<file path="src/rtl/reg_dump_if.sv">
// Register dump bus: start/range request, register-file read port,
// valid/ready dump stream and status.
interface reg_dump_if #(
  parameter int DATA_W = 32,
  parameter int ADDR_W = 5
);
  logic              Start;
  logic [ADDR_W-1:0] FirstAddr;
  logic [ADDR_W-1:0] LastAddr;
  logic [ADDR_W-1:0] AddrA;
  logic [DATA_W-1:0] DataA;
  logic              DumpValid;
  logic              DumpReady;
  logic [ADDR_W-1:0] DumpAddr;
  logic [DATA_W-1:0] DumpData;
  logic              Busy;
  logic              Done;

  modport master (
    output Start,
    output FirstAddr,
    output LastAddr,
    input  AddrA,
    output DataA,
    input  DumpValid,
    output DumpReady,
    input  DumpAddr,
    input  DumpData,
    input  Busy,
    input  Done
  );

  modport slave (
    input  Start,
    input  FirstAddr,
    input  LastAddr,
    output AddrA,
    input  DataA,
    output DumpValid,
    input  DumpReady,
    output DumpAddr,
    output DumpData,
    output Busy,
    output Done
  );
endinterface

</file>
<file path="src/rtl/reg_dump.sv">
// Streams a wrapping register range out over a valid/ready port.
// Define REG_DUMP_SKIP_X0_EN to read-skip register 0 inside the range.
module reg_dump #(
  parameter int DATA_W = 32,
  parameter int ADDR_W = 5
) (
  input  logic   CLK,
  input  logic   RSTn,
  reg_dump_if.slave bus
);

  localparam logic [1:0] IDLE  = 2'd0;
  localparam logic [1:0] READ  = 2'd1;
  localparam logic [1:0] FLUSH = 2'd2;

  localparam logic [ADDR_W-1:0] ONE = 1;

  logic [1:0]        state;
  logic [ADDR_W-1:0] ptr;
  logic [ADDR_W-1:0] last_q;
  logic [ADDR_W-1:0] dump_addr;
  logic [DATA_W-1:0] dump_data;
  logic              valid;
  logic              done;

  logic is_idle;
  logic is_read;
  logic is_flush;
  logic xfer;
  logic load;
  logic at_last;
  logic skip;

  assign is_idle  = (state == IDLE);
  assign is_read  = (state == READ);
  assign is_flush = (state == FLUSH);

  assign xfer    = valid & bus.DumpReady;
  assign load    = ~valid | xfer;
  assign at_last = (ptr == last_q);

`ifdef REG_DUMP_SKIP_X0_EN
  assign skip = (ptr == '0);
`else
  assign skip = 1'b0;
`endif

  // A skipped x0 consumes a load slot but captures nothing.
  always_ff @(posedge CLK or negedge RSTn) begin
    if (!RSTn) begin
      state     <= IDLE;
      ptr       <= '0;
      last_q    <= '0;
      dump_addr <= '0;
      dump_data <= '0;
      valid     <= 1'b0;
      done      <= 1'b0;
    end else begin
      done <= 1'b0;
      unique case (1'b1)
        is_idle: begin
          if (bus.Start) begin
            last_q <= bus.LastAddr;
            ptr    <= bus.FirstAddr;
            state  <= READ;
          end
        end
        is_read: begin
          if (load) begin
            ptr <= ptr + ONE;
            if (skip) begin
              valid <= 1'b0;
            end else begin
              valid     <= 1'b1;
              dump_addr <= ptr;
              dump_data <= bus.DataA;
            end
            if (at_last) begin
              if (skip) begin
                ptr   <= '0;
                state <= IDLE;
                done  <= 1'b1;
              end else begin
                state <= FLUSH;
              end
            end
          end
        end
        is_flush: begin
          if (xfer) begin
            valid <= 1'b0;
            ptr   <= '0;
            state <= IDLE;
            done  <= 1'b1;
          end
        end
        default: begin
          valid <= 1'b0;
          ptr   <= '0;
          state <= IDLE;
        end
      endcase
    end
  end

  assign bus.AddrA     = ptr;
  assign bus.DumpValid = valid;
  assign bus.DumpAddr  = dump_addr;
  assign bus.DumpData  = dump_data;
  assign bus.Busy      = ~is_idle;
  assign bus.Done      = done;

endmodule

</file>
<file path="src/flat_wrapper.sv">
// flat-port wrapper written by rule: the top's interface ports become plain ports
module reg_dump_flat 
#(
  parameter int DATA_W = 32,
  parameter int ADDR_W = 5
)
  (CLK, RSTn, bus_Start, bus_FirstAddr, bus_LastAddr, bus_AddrA, bus_DataA, bus_DumpValid, bus_DumpReady, bus_DumpAddr, bus_DumpData, bus_Busy, bus_Done);
  reg_dump_if #(.DATA_W(DATA_W), .ADDR_W(ADDR_W)) bus_i ();
  input  logic CLK;
  input  logic RSTn;
  input wire logic [$bits(bus_i.Start)-1:0] bus_Start;
  input wire logic [$bits(bus_i.FirstAddr)-1:0] bus_FirstAddr;
  input wire logic [$bits(bus_i.LastAddr)-1:0] bus_LastAddr;
  output wire logic [$bits(bus_i.AddrA)-1:0] bus_AddrA;
  input wire logic [$bits(bus_i.DataA)-1:0] bus_DataA;
  output wire logic [$bits(bus_i.DumpValid)-1:0] bus_DumpValid;
  input wire logic [$bits(bus_i.DumpReady)-1:0] bus_DumpReady;
  output wire logic [$bits(bus_i.DumpAddr)-1:0] bus_DumpAddr;
  output wire logic [$bits(bus_i.DumpData)-1:0] bus_DumpData;
  output wire logic [$bits(bus_i.Busy)-1:0] bus_Busy;
  output wire logic [$bits(bus_i.Done)-1:0] bus_Done;
  assign bus_i.Start = bus_Start;
  assign bus_i.FirstAddr = bus_FirstAddr;
  assign bus_i.LastAddr = bus_LastAddr;
  assign bus_AddrA = bus_i.AddrA;
  assign bus_i.DataA = bus_DataA;
  assign bus_DumpValid = bus_i.DumpValid;
  assign bus_i.DumpReady = bus_DumpReady;
  assign bus_DumpAddr = bus_i.DumpAddr;
  assign bus_DumpData = bus_i.DumpData;
  assign bus_Busy = bus_i.Busy;
  assign bus_Done = bus_i.Done;
  reg_dump #(.DATA_W(DATA_W), .ADDR_W(ADDR_W)) u_core (.CLK(CLK), .RSTn(RSTn), .bus(bus_i));
endmodule
</file>
<file path="config.mk">
export PLATFORM = ihp-sg13g2
export DESIGN_NAME = reg_dump_flat
export DESIGN_NICKNAME = d
export VERILOG_FILES = /design/src/rtl/reg_dump_if.sv /design/src/rtl/reg_dump.sv /design/src/flat_wrapper.sv
export SDC_FILE = /design/constraint.sdc
export NUM_CORES = 1
export LEC_CHECK = 0
export ABC_AREA = 1
export BUFFER_PORTS_ARGS = -buffer_cell sg13g2_buf_4
export CAP_MARGIN = 20
export CORE_UTILIZATION = 40
export CTS_BUF_LIST = sg13g2_buf_8
export CTS_CLUSTER_SIZE = 8
export DETAILED_ROUTE_END_ITERATION = 8
export GPL_TIMING_DRIVEN = 0
export PLACE_DENSITY = 0.7
export SYNTH_ARGS = -nofsm -noshare
export SYNTH_HDL_FRONTEND = slang
export SYNTH_SLANG_ARGS = --single-unit
</file>
<file path="constraint.sdc">
create_clock -name CLK -period 0.9 [get_ports CLK]
set_input_delay 0.045 -clock CLK [delete_from_list [all_inputs] [get_ports CLK]]
set_output_delay 0.045 -clock CLK [all_outputs]
set_load 0.05 [all_outputs]
</file>
<file path="ihp-sg13g2_excerpts/config.mk">
# From ihp-sg13g2/config.mk (excerpt)
# The design's config.mk overrides what is set with ?=.
export DONT_USE_CELLS += \
sg13g2_lgcp_1 \
sg13g2_sighold \
sg13g2_slgcp_1 \
sg13g2_dfrbp_2
export IO_PLACER_V ?= Metal2
export IO_PLACER_H ?= Metal3
export MIN_ROUTING_LAYER    ?= Metal2
export MAX_ROUTING_LAYER    ?= Metal5
</file>
<file path="ihp-sg13g2_excerpts/tech.lef">
# From ihp-sg13g2/lef/sg13g2_tech.lef (excerpt)
LAYER Metal2
  TYPE ROUTING ;
  DIRECTION VERTICAL ;
  PITCH 0.48 ;
  WIDTH 0.20 ;
END Metal2
LAYER Metal3
  TYPE ROUTING ;
  DIRECTION HORIZONTAL ;
  PITCH 0.42 ;
  WIDTH 0.20 ;
END Metal3
LAYER Metal4
  TYPE ROUTING ;
  DIRECTION VERTICAL ;
  PITCH 0.48 ;
  WIDTH 0.20 ;
END Metal4
LAYER Metal5
  TYPE ROUTING ;
  DIRECTION HORIZONTAL ;
  PITCH 0.42 ;
  WIDTH 0.20 ;
END Metal5
# From ihp-sg13g2/lef/sg13g2_stdcell.lef (excerpt)
SITE CoreSite
  CLASS CORE ;
  SIZE 0.48 BY 3.78 ;
END CoreSite
</file>
<file path="ihp-sg13g2_excerpts/setRC.tcl">
# From ihp-sg13g2/setRC.tcl (excerpt)
# kohm/um and pF/um, for estimates until the routed wires are extracted.
set_layer_rc -layer Metal2 -resistance 2.53519E-03 -capacitance 1.69121E-04
set_layer_rc -layer Metal3 -resistance 1.54329E-03 -capacitance 1.82832E-04
set_layer_rc -layer Metal4 -resistance 6.31424E-04 -capacitance 1.66454E-04
set_layer_rc -layer Metal5 -resistance 6.84051E-04 -capacitance 8.57431E-05
set_wire_rc -signal -resistance 2.07259E-03 -capacitance 1.73072E-04
set_wire_rc -clock -resistance 2.48603E-03 -capacitance 1.44812E-04
</file>
<file path="ihp-sg13g2_excerpts/cells.lib">
/* An excerpt, not the whole library; the values are those that the flow read. Cells: for some kinds
   of gate, the type with the most instances after synthesis of run 1. Some cells of the worst setup
   path after synthesis of run 1 are included. Delay tables are given for some arcs of that path.
   Where several tables fit an arc's edges, the slowest sets its delay; tables that set no delay on
   this path are left out. Further tables are examples, with their first few index points only.
   Other cells, attributes and tables are omitted. */
/* ihp-sg13g2/lib/sg13g2_stdcell_typ_1p20V_25C.lib */
library (sg13g2_stdcell_typ_1p20V_25C) {
  delay_model : table_lookup;
  capacitive_load_unit (1,pf);
  leakage_power_unit : "1pW";
  time_unit : "1ns";
  voltage_unit : "1V";
  input_threshold_pct_fall : 50;
  input_threshold_pct_rise : 50;
  nom_temperature : 25;
  nom_voltage : 1.2;
  output_threshold_pct_fall : 50;
  output_threshold_pct_rise : 50;
  slew_lower_threshold_pct_fall : 20;
  slew_lower_threshold_pct_rise : 20;
  slew_upper_threshold_pct_fall : 80;
  slew_upper_threshold_pct_rise : 80;
  operating_conditions (sg13g2_stdcell_typ_1p20V_25C) {
    process : 1;
    temperature : 25;
    voltage : 1.2;
  }
  lu_table_template (TIMING_DELAY_7x7ds1) {
    variable_1 : input_net_transition;
    variable_2 : total_output_net_capacitance;
  }
  power_lut_template (passive_POWER_7x1ds1) {
    variable_1 : input_transition_time;
  }
  cell (sg13g2_buf_4) {
    area : 14.5152;
    pin (X) {
      direction : "output";
      function : "A";
      max_capacitance : 1.2;
      timing () {
        related_pin : "A";
        timing_sense : positive_unate;
        timing_type : combinational;
        cell_rise (TIMING_DELAY_7x7ds1) {
          index_1 ("0.0186, 0.0966, 0.174, 0.3294, 0.6408, 1.263, 2.5074");
          index_2 ("0.001, 0.0936, 0.156, 0.2592, 0.432, 0.72, 1.2");
          values ( \
            "0.0708627, 0.146472, 0.190494, 0.262318, 0.382614, 0.582578, 0.915767", \
            "0.112562, 0.189354, 0.233147, 0.305124, 0.425221, 0.625319, 0.958699", \
            "0.142069, 0.221334, 0.264958, 0.336668, 0.456993, 0.657009, 0.989728", \
            "0.186016, 0.270647, 0.313167, 0.384914, 0.504516, 0.704125, 1.03711", \
            "0.250398, 0.343617, 0.387176, 0.458528, 0.576566, 0.774763, 1.10751", \
            "0.343592, 0.452729, 0.497676, 0.567669, 0.685707, 0.882699, 1.21466", \
            "0.476174, 0.609273, 0.659483, 0.731131, 0.84833, 1.04444, 1.3752" \
          );
        }
      }
    }
    pin (A) {
      direction : "input";
      capacitance : 0.00370215;
      rise_capacitance : 0.0038592;
      fall_capacitance : 0.00354511;
    }
  }
  cell (sg13g2_dfrbpq_1) {
    area : 48.9888;
    cell_leakage_power : 510.516;
    pin (Q) {
      direction : "output";
      function : "IQ";
      max_capacitance : 0.3;
    }
    pin (CLK) {
      direction : "input";
      capacitance : 0.00276968;
      rise_capacitance : 0.00296935;
      fall_capacitance : 0.00253673;
      internal_power () {
        rise_power (passive_POWER_7x1ds1) {
          index_1 ("0.0186, 0.0966, 0.174");
          values ( \
            "0.0110468, 0.0106605, 0.0106869" \
          );
        }
      }
    }
    pin (D) {
      direction : "input";
      capacitance : 0.00141962;
      rise_capacitance : 0.00140953;
      fall_capacitance : 0.00142972;
    }
    pin (RESET_B) {
      direction : "input";
      capacitance : 0.00508666;
      rise_capacitance : 0.00509659;
      fall_capacitance : 0.00507838;
    }
    ff (IQ,IQN) {
      clear : "RESET_B'";
      clocked_on : "CLK";
      next_state : "D";
    }
  }
  cell (sg13g2_inv_1) {
    area : 5.4432;
    pin (Y) {
      direction : "output";
      function : "!(A)";
      max_capacitance : 0.3;
      timing () {
        related_pin : "A";
        timing_sense : negative_unate;
        timing_type : combinational;
        cell_fall (TIMING_DELAY_7x7ds1) {
          index_1 ("0.0186, 0.0966, 0.174, 0.3294, 0.6408, 1.263, 2.5074");
          index_2 ("0.001, 0.0234, 0.039, 0.0648, 0.108, 0.18, 0.3");
          values ( \
            "0.0198838, 0.0721482, 0.106608, 0.163526, 0.258838, 0.417664, 0.68239", \
            "0.0396842, 0.11785, 0.155482, 0.21366, 0.309006, 0.467732, 0.732414", \
            "0.0504068, 0.151895, 0.196172, 0.259858, 0.357974, 0.517016, 0.781368", \
            "0.0639681, 0.20284, 0.259958, 0.33725, 0.447722, 0.613551, 0.87889", \
            "0.0825663, 0.278092, 0.355484, 0.457674, 0.59548, 0.788178, 1.07181", \
            "0.10692, 0.382434, 0.493138, 0.633677, 0.820791, 1.06594, 1.40599", \
            "0.138582, 0.518518, 0.678865, 0.883179, 1.1421, 1.4823, 1.92415" \
          );
        }
      }
    }
    pin (A) {
      direction : "input";
      capacitance : 0.00286745;
      rise_capacitance : 0.0029192;
      fall_capacitance : 0.00281571;
    }
  }
  cell (sg13g2_mux2_1) {
    area : 18.144;
    cell_leakage_power : 246.339;
    pin (X) {
      direction : "output";
      function : "(!S*A0)+(S*A1)";
      max_capacitance : 0.3;
      timing () {
        related_pin : "S";
        timing_sense : negative_unate;
        timing_type : combinational;
        when : "(A0 * !A1)";
        cell_fall (TIMING_DELAY_7x7ds1) {
          index_1 ("0.0186, 0.0966, 0.174, 0.3294, 0.6408, 1.263, 2.5074");
          index_2 ("0.001, 0.0234, 0.039, 0.0648, 0.108, 0.18, 0.3");
          values ( \
            "0.138607, 0.204684, 0.240811, 0.299048, 0.395457, 0.555442, 0.821987", \
            "0.171992, 0.237997, 0.274246, 0.332492, 0.428918, 0.58914, 0.855724", \
            "0.193266, 0.259153, 0.295551, 0.353757, 0.450214, 0.610351, 0.876965", \
            "0.223782, 0.289763, 0.326061, 0.384371, 0.480781, 0.640974, 0.90745", \
            "0.268417, 0.334422, 0.370815, 0.429111, 0.525507, 0.685743, 0.952196", \
            "0.330238, 0.396961, 0.433315, 0.491585, 0.588106, 0.748273, 1.01484", \
            "0.412935, 0.481315, 0.517845, 0.576458, 0.672935, 0.833431, 1.0999" \
          );
        }
      }
    }
    pin (A0) {
      direction : "input";
      capacitance : 0.00278055;
      rise_capacitance : 0.00282301;
      fall_capacitance : 0.00273808;
    }
    pin (A1) {
      direction : "input";
      capacitance : 0.00288461;
      rise_capacitance : 0.0029269;
      fall_capacitance : 0.00284232;
    }
    pin (S) {
      direction : "input";
      capacitance : 0.00505031;
      rise_capacitance : 0.00509659;
      fall_capacitance : 0.00500403;
    }
  }
  cell (sg13g2_nand2_1) {
    area : 7.2576;
    cell_leakage_power : 81.2456;
    pin (Y) {
      direction : "output";
      function : "!(A*B)";
      max_capacitance : 0.3;
    }
    pin (A) {
      direction : "input";
      capacitance : 0.00288593;
      rise_capacitance : 0.00292764;
      fall_capacitance : 0.00284422;
    }
    pin (B) {
      direction : "input";
      capacitance : 0.00297812;
      rise_capacitance : 0.00309603;
      fall_capacitance : 0.0028602;
    }
  }
}
</file>
# Use of the excerpt's cells after synthesis of run 1
[synth_cell_usage] lib_cell="dfrbpq_1" count=51 area_um2=2498.4
[synth_cell_usage] lib_cell="mux2_1" count=35 area_um2=635.0
[synth_cell_usage] lib_cell="nand2_1" count=28 area_um2=203.2
[synth_cell_usage] lib_cell="inv_1" count=13 area_um2=70.8
[synth_cell_usage] lib_cell="buf_4" count=2 area_um2=29.0
[synth_cell_usage] lib_cell="types not in the excerpt (15)" count=49 area_um2=587.7
[synth_cell_usage] lib_cell="total" count=178 area_um2=4024.2

# Cell delays on the worst setup path before layout of run 1
# Ideal clock, no wire load.
[synth_launch] path_type="reg-to-reg" launch_clk_at_ns=0.0000
[synth_arcs] lib_cell="dfrbpq_1" arc="CLK -> Q" edge_in_out="rise -> rise" in_slew_ns=0.0000 load_cap_pF=0.0624 cell_delay_ns=0.3210 out_arrival_ns=0.3210
[synth_arcs] lib_cell="inv_1" arc="A -> Y" edge_in_out="rise -> fall" in_slew_ns=0.2594 load_cap_pF=0.0063 cell_delay_ns=0.0869 out_arrival_ns=0.4079
[synth_arcs] lib_cell="o21ai_1" arc="A1 -> Y" edge_in_out="fall -> rise" in_slew_ns=0.0651 load_cap_pF=0.0039 cell_delay_ns=0.1042 out_arrival_ns=0.5121
[synth_arcs] lib_cell="buf_4" arc="A -> X" edge_in_out="rise -> rise" in_slew_ns=0.0781 load_cap_pF=0.0712 cell_delay_ns=0.1606 out_arrival_ns=0.6727
[synth_arcs] lib_cell="buf_16" arc="A -> X" edge_in_out="rise -> rise" in_slew_ns=0.0866 load_cap_pF=0.0510 cell_delay_ns=0.0988 out_arrival_ns=0.7715
[synth_arcs] lib_cell="mux2_1" arc="S -> X" edge_in_out="rise -> fall" in_slew_ns=0.0295 load_cap_pF=0.0014 cell_delay_ns=0.1446 out_arrival_ns=0.9161
[synth_path_end] arrival_time_ns=0.9161 required_time_ns=0.7766 setup_slack_ns=-0.1395

==> results.ini, run 1 <==
[clock_tree]
cts.sinks=51
cts_buffers=9
htree_levels=3
cts_tree=done
root_buffer=buf_8
insertion_delay_ns=0.17
clkTransAtPathRegs_ns=0.03
cts_buffer_depth=2

[drt]
drc_errors=0
drtPass1Iterations=4
postRouteAntennaNets=0
route.metal4.wl_um=48
avgViaCountPerCell=5.19
drt-total-wl_mm=8.18
drtIter0Drc=69
top_layer=Metal4
wire_per_inst_um=26.5
vias=1599
wl_metal2_mm=4.46
metal3_length_mm=3.67

[floorplan]
ioPinCount=91
dieArea_um2=18300
dieHeight_um=135
chipWidth_um=135
core_area_um2=9810
initial_core_util_pct=41.0
rows=26
n_tap_cell=0

[setup_path]
critPathKind=flip-flop to flip-flop
cp.arrival_ns=1.01
max_stage_delay_ns=0.21
cp.required_ns=0.95
slowest_stage=dfrbpq_2
cp_common_cell=nor2_2
worstSetupEndpointType=flip-flop
start_kind=flip-flop
reg2reg_from=u_core.state[0]$_DFFE_PN0P_
crit_chain=inv_4 -> nor2_2 -> nand2_2 -> a22oi_1 -> nor2b_2 -> buf_8 -> buf_16 -> nor2_2 -> a21oi_2
critPathLaunch=u_core.state[0]$_DFFE_PN0P_
cp_max_fo=8

[synthesis]
ys_ff_latch=51
synth_nets=224
synth_cell_types=20
syn_inst=178
avgSynthCellArea_um2=22.6
synth-seq-area-share_pct=62.1
synth_area_um2=4020
synth_top_area_share_pct=62.1
yosys_warnings=1
synth.area.top_cells=dfrbpq_1, mux2_1, nand2_1
synth_top_area_cell=dfrbpq_1

[timing]
max_slew.worst_pin.slew_ns=0.229
drv_fanout=0
finalSetupViolations=32
max_freq_mhz=1040
grt_setup_unrepaired=yes
min_period_ns=0.962
finalWorstSetupSlack_ns=-0.0624
finClkSkew_ns=0.00268
hold_viol_final=0
finalCritPeriodShare_pct=107
drv_slew=0
relSlewSlack_pct=90.9

[grt]
grt_max_degree=9
overflow=0
grt_usage_pct=6.23
antenna_found_initial=0
grt_pass1_vias=1807
grt_pass1_wl_mm=12.3

[cells_and_area]
fillers=489
layout_common_cells=buf_4, dfrbpq_1, mux2_1
fin_nets=349
final_cells=308
syn_to_final_growth_pct=51.4
final_common_cell=buf_4
multi_input_area_um2=1280
ff_latch_area_um2=2510
post_route_cells_drive_above_1_share_pct=43.8
fin_util_pct=62.1
n_antenna_cell=0

[power]
power.density_nw_per_um2=2050
vdd_ir_drop_max_uv=35800
leakage_uw=0.293

[status]
violations=negative setup slack
outcome=complete, but fails checks

[placement]
globalplace.congestion=0.479
io_buffers=90
place_inst=282
dp_hpwl_mm=6.32

[worst_hold_path]
hold_start=bus_DumpReady
hold_path.class=primary input to flip-flop

[run]
maxCapViolations=0

[layout make-up]
cell class | instances | area share, %
flip-flops and latches | 51 | 41.2
repair buffers | 114 | 28.5
multi-input cells | 107 | 21.0
plain buffers | 6 | 3.75
clock buffers | 9 | 3.48
inverters | 14 | 1.40
clock inverters | 7 | 0.625
[registers in the layout (all words and copies together) (netlist names)]
register              cells
u_core.bus.DumpValid      1
u_core.last_q             5
u_core.state              2
u_core.bus.DumpData      32
u_core.bus.Done           1
u_core.bus.AddrA          5
u_core.bus.DumpAddr       5
[synthesized netlist by cell type (all sizes together)]
cell type,instances
a21oi,8
nor3,1
nand2b,1
nor2b,1
xor2,2
a22oi,5
dfrbpq,51
o21ai,8
nand3,5
mux2,35
inv,14
nand2,29
xnor2,1
nor2,11
buf,6
[what timing repair did]
action,CTS,global route
gates resized for setup,29,12
hold buffers,0,0
endpoints found under the setup margin,46,39
pin swaps,3,4
setup buffers,10,1
[through the flow]
| stage | worst slack [ns] | hold WS [ns] | cell area (µm²) | TNS [ns] | total power, µW |
|---|---|---|---|---|---|
| after floorplan | -0.00557 | 0.132 | 4040 | -0.156 | 8570 |
| after global placement | -0.0891 | 0.206 | 5350 | -2.03 | 10300 |
| after detailed placement | -0.292 | 0.208 | 5450 | -9.92 | 10400 |
| after CTS | -0.0235 | 0.0235 | 5970 | -0.274 | 12400 |
| after global routing | -0.114 | 0.0251 | 6090 | -2.27 | 13100 |
| final | -0.0624 | 0.0339 | 6090 | -0.658 | 12500 |
[worst max-delay path, delay by kind of cell, from the launching register on]
kind	cells	cell delay (ns)
AOI/OAI and AO/OA	2	0.18
buffers and inverters	3	0.19
DFF	1	0.21
and+or+nand+nor	4	0.25
[worst paths after layout]
kind / end / slack [ns] / depth (start not counted)
setup reg to reg: u_core.bus.AddrA[3]$_DFFE_PN0P_ / -0.06 / 9
setup / recovery: u_core.bus.AddrA[3]$_DFFE_PN0P_ / -0.06 / 9
hold / removal: u_core.bus.Done$_DFF_PN0_ / 0.03 / 3
min in group asynchronous: u_core.bus.DumpData[6]$_DFFE_PN0P_ / 0.19 / 2
max in group asynchronous: u_core.bus.DumpAddr[3]$_DFFE_PN0P_ / 0.14 / 4
hold reg to reg: u_core.bus.Done$_DFF_PN0_ / 0.29 / 2
[power by group]
group	switching [µW]	total [µW]	internal, µW
sequential	474	5130	4650
combinational	3020	6070	3060
clock	561	1320	760
total	4050	12500	8470
[cell families (layout without fill, tap and decap cells)]
| logic type | after synthesis | in the layout | synth area share (%) |
|---|---|---|---|
| AND/OR/NAND/NOR | 48 | 48 | 9.38 |
| flip-flops | 51 | 51 | 62.1 |
| XOR/XNOR | 3 | 3 | 1.08 |
| AO/OA/AOI/OAI | 21 | 21 | 4.95 |
| buffers and inverters | 20 | 150 | 6.72 |
| multiplexers | 35 | 35 | 15.8 |
[routing by layer]
metal / vias up / global-route usage, %
Metal5: - / 0
Metal4: 0 / 0
Metal3: 12 / 10.1
Metal2: 685 / 15.4
Metal1: 902 / -
No activity file was read; power rests on OpenSTA's default activity.
==> run 2: changes to the inputs <==
--- a/config.mk
+++ b/config.mk
@@ -7,13 +7,12 @@
 export LEC_CHECK = 0
 export ABC_AREA = 1
 export BUFFER_PORTS_ARGS = -buffer_cell sg13g2_buf_4
-export CAP_MARGIN = 20
-export CORE_UTILIZATION = 40
+export CAP_MARGIN = 0
+export CORE_UTILIZATION = 34
 export CTS_BUF_LIST = sg13g2_buf_8
 export CTS_CLUSTER_SIZE = 8
 export DETAILED_ROUTE_END_ITERATION = 8
 export GPL_TIMING_DRIVEN = 0
-export PLACE_DENSITY = 0.7
 export SYNTH_ARGS = -nofsm -noshare
 export SYNTH_HDL_FRONTEND = slang
 export SYNTH_SLANG_ARGS = --single-unit
==> results.ini, run 2 (same netlist as run 1, synthesis figures left out) <==
[timing]
min_period_ns=0.921  ; -0.0416 ns
hold_viol_final=0  ; unchanged
grt_setup_unrepaired=yes
finClkSkew_ns=0.00343  ; +0.000755 ns
finalSetupViolations=8  ; -75%
finalWorstSetupSlack_ns=-0.0208  ; +0.0416 ns
whs_ns=0.0331  ; -0.000862 ns
finalCritPeriodShare_pct=102  ; -4.6 points
drv_fanout=0  ; unchanged
drv_slew=0  ; unchanged
max_slew.worst_pin.slew_ns=0.236  ; +0.00702 ns
relSlewSlack_pct=90.6  ; -0.28 points
max_freq_mhz=1090  ; +4.5%

[placement]
io_buffers=90  ; unchanged
place_area_um2=5460  ; +0.13%
dp_hpwl_mm=6.31  ; -0.13%
globalplace.congestion=0.483  ; +0.77%

[setup_path]
crit_chain=inv_4 -> nor2_2 -> nand2_1 -> a22oi_1 -> nor2b_2 -> buf_8 -> buf_16 -> nor2_2 -> a21oi_2
path_buf_inv=3  ; unchanged
cp_common_cell=nor2_2
slowest_stage=dfrbpq_2
cp.arrival_ns=0.98  ; -0.03 ns
cp_max_fo=8  ; unchanged
max_stage_delay_ns=0.21  ; about the same
critPathTopFamily=simple AND/OR/NAND/NOR gates
start_kind=flip-flop
cp.required_ns=0.96  ; about the same
critPathKind=flip-flop to flip-flop
worstSetupEndpointType=flip-flop

[power]
power.density_nw_per_um2=2040  ; -0.61%
leakage_uw=0.392  ; +34%
vdd_ir_drop_max_uv=13200  ; -63%

[run]
maxCapViolations=0  ; unchanged

[floorplan]
chipWidth_um=144  ; +6.3%
dieHeight_um=144  ; +6.3%
initial_core_util_pct=35.1  ; -6.0 points
ioPinCount=91  ; unchanged
n_tap_cell=0  ; unchanged
dieArea_um2=20700  ; +13%
core_area_um2=11500  ; +17%
rows=28  ; +7.7%

[clock_tree]
insertion_delay_ns=0.17  ; about the same
root_buffer=buf_8
cts.sinks=51  ; unchanged
clkTransAtPathRegs_ns=0.03  ; about the same
cts_tree=done
htree_levels=3  ; unchanged
cts_buffer_depth=2  ; unchanged
cts_buffers=9  ; unchanged

[cells_and_area]
final_common_cell=buf_4
fin_nets=354  ; +1.4%
n_antenna_cell=0  ; unchanged
layout_common_cells=buf_4, dfrbpq_1, mux2_1
syn_to_final_growth_pct=51.3
finish.instance_area_um2=6090  ; -0.12%
largest_register_ffs=32  ; unchanged
post_route_cells_drive_above_1_share_pct=44.1  ; +0.26 points
fin_util_pct=53.0  ; -9.1 points
fillers=643  ; +31%

[drt]
drtPass1Iterations=4  ; unchanged
drtIter0Drc=49  ; -29%
vias=1618  ; +1.2%
drt-total-wl_mm=8.11  ; -0.75%
drc_errors=0  ; unchanged
wl_metal2_mm=4.29  ; -3.7%
postRouteAntennaNets=0  ; unchanged
route.metal4.wl_um=52  ; +8.3%
avgViaCountPerCell=5.17  ; -0.43%
wire_per_inst_um=25.9  ; -2.3%
metal3_length_mm=3.77  ; +2.7%

[grt]
grt_usage_pct=5.54  ; -0.69 points
antenna_found_initial=0  ; unchanged
grt_pass1_vias=1838  ; +1.7%
grt_max_degree=9  ; unchanged
overflow=0  ; unchanged
grt_pass1_wl_mm=12.5  ; +1.6%

[worst_hold_path]
hold_path.class=primary input to flip-flop

[status]
violations=negative setup slack
outcome=complete, but fails checks

-- run 2: report_power, final --
part,internal [µW],switching (µW)
Combinational,3010,2970
Clock,760,572
Sequential,4650,467
Total,8420,4010
-- run 2: path summary, 6_finish.rpt --
kind                                                     from                                  end  slack [ns]  cells past startpoint
setup / recovery                  u_core.state[0]$_DFFE_PN0P_      u_core.bus.AddrA[2]$_DFFE_PN0P_       -0.02                      9
hold / removal                                  bus_DumpReady            u_core.bus.Done$_DFF_PN0_        0.03                      3
setup reg to reg                  u_core.state[0]$_DFFE_PN0P_      u_core.bus.AddrA[2]$_DFFE_PN0P_       -0.02                      9
hold reg to reg            u_core.bus.DumpAddr[3]$_DFFE_PN0P_   u_core.bus.DumpAddr[3]$_DFFE_PN0P_        0.29                      2
max in group asynchronous                                RSTn  u_core.bus.DumpData[12]$_DFFE_PN0P_        0.19                      4
min in group asynchronous                                RSTn   u_core.bus.DumpData[8]$_DFFE_PN0P_        0.18                      2
-- run 2: what timing repair did --
item                                   in CTS  in global routing
cloned                                      0                  0
hold buffers                                0                  0
setup endpoints to repair                  47                 43
setup buffers                              14                  3
pin swaps                                   3                  6
endpoints found under the hold margin       0                  0
resized for setup                          29                 11
-- run 2: tightest hold or removal path, stage by stage --
cell    delay (ns)
buf_4         0.06
inv_1         0.03
nor3_1        0.03
-- run 2: area by class of cell --
type / count / area (µm²) / area share, %
plain buffers: 6 / 198 / 3.25
clock buffers: 9 / 212 / 3.49
multi-input cells: 107 / 1280 / 21.0
flip-flops and latches: 51 / 2510 / 41.3
inverters: 14 / 87.1 / 1.43
repair buffers: 119 / 1770 / 29.0
clock inverters: 7 / 38.1 / 0.626
-- run 2: per-layer routing --
layer   up-vias  track usage [%]  share of wire [%]
Metal1      906                -                  -
Metal2      705             13.4                 53
Metal3        7             9.17                 46
Metal4        0                0               0.64
Metal5        -                0                  0
-- run 2: through the flow --
stage               setup TNS (ns)  worst slack (ns)  total power [µW]  instances
floorplan                   -0.156          -0.00557              8570        178
global placement             -2.17           -0.0932             10300        268
detailed placement           -8.99            -0.288             10400        283
CTS                         -0.211           -0.0255             12400        312
global route                 -1.99           -0.0804             13100        313
finish                      -0.101           -0.0208             12400        313
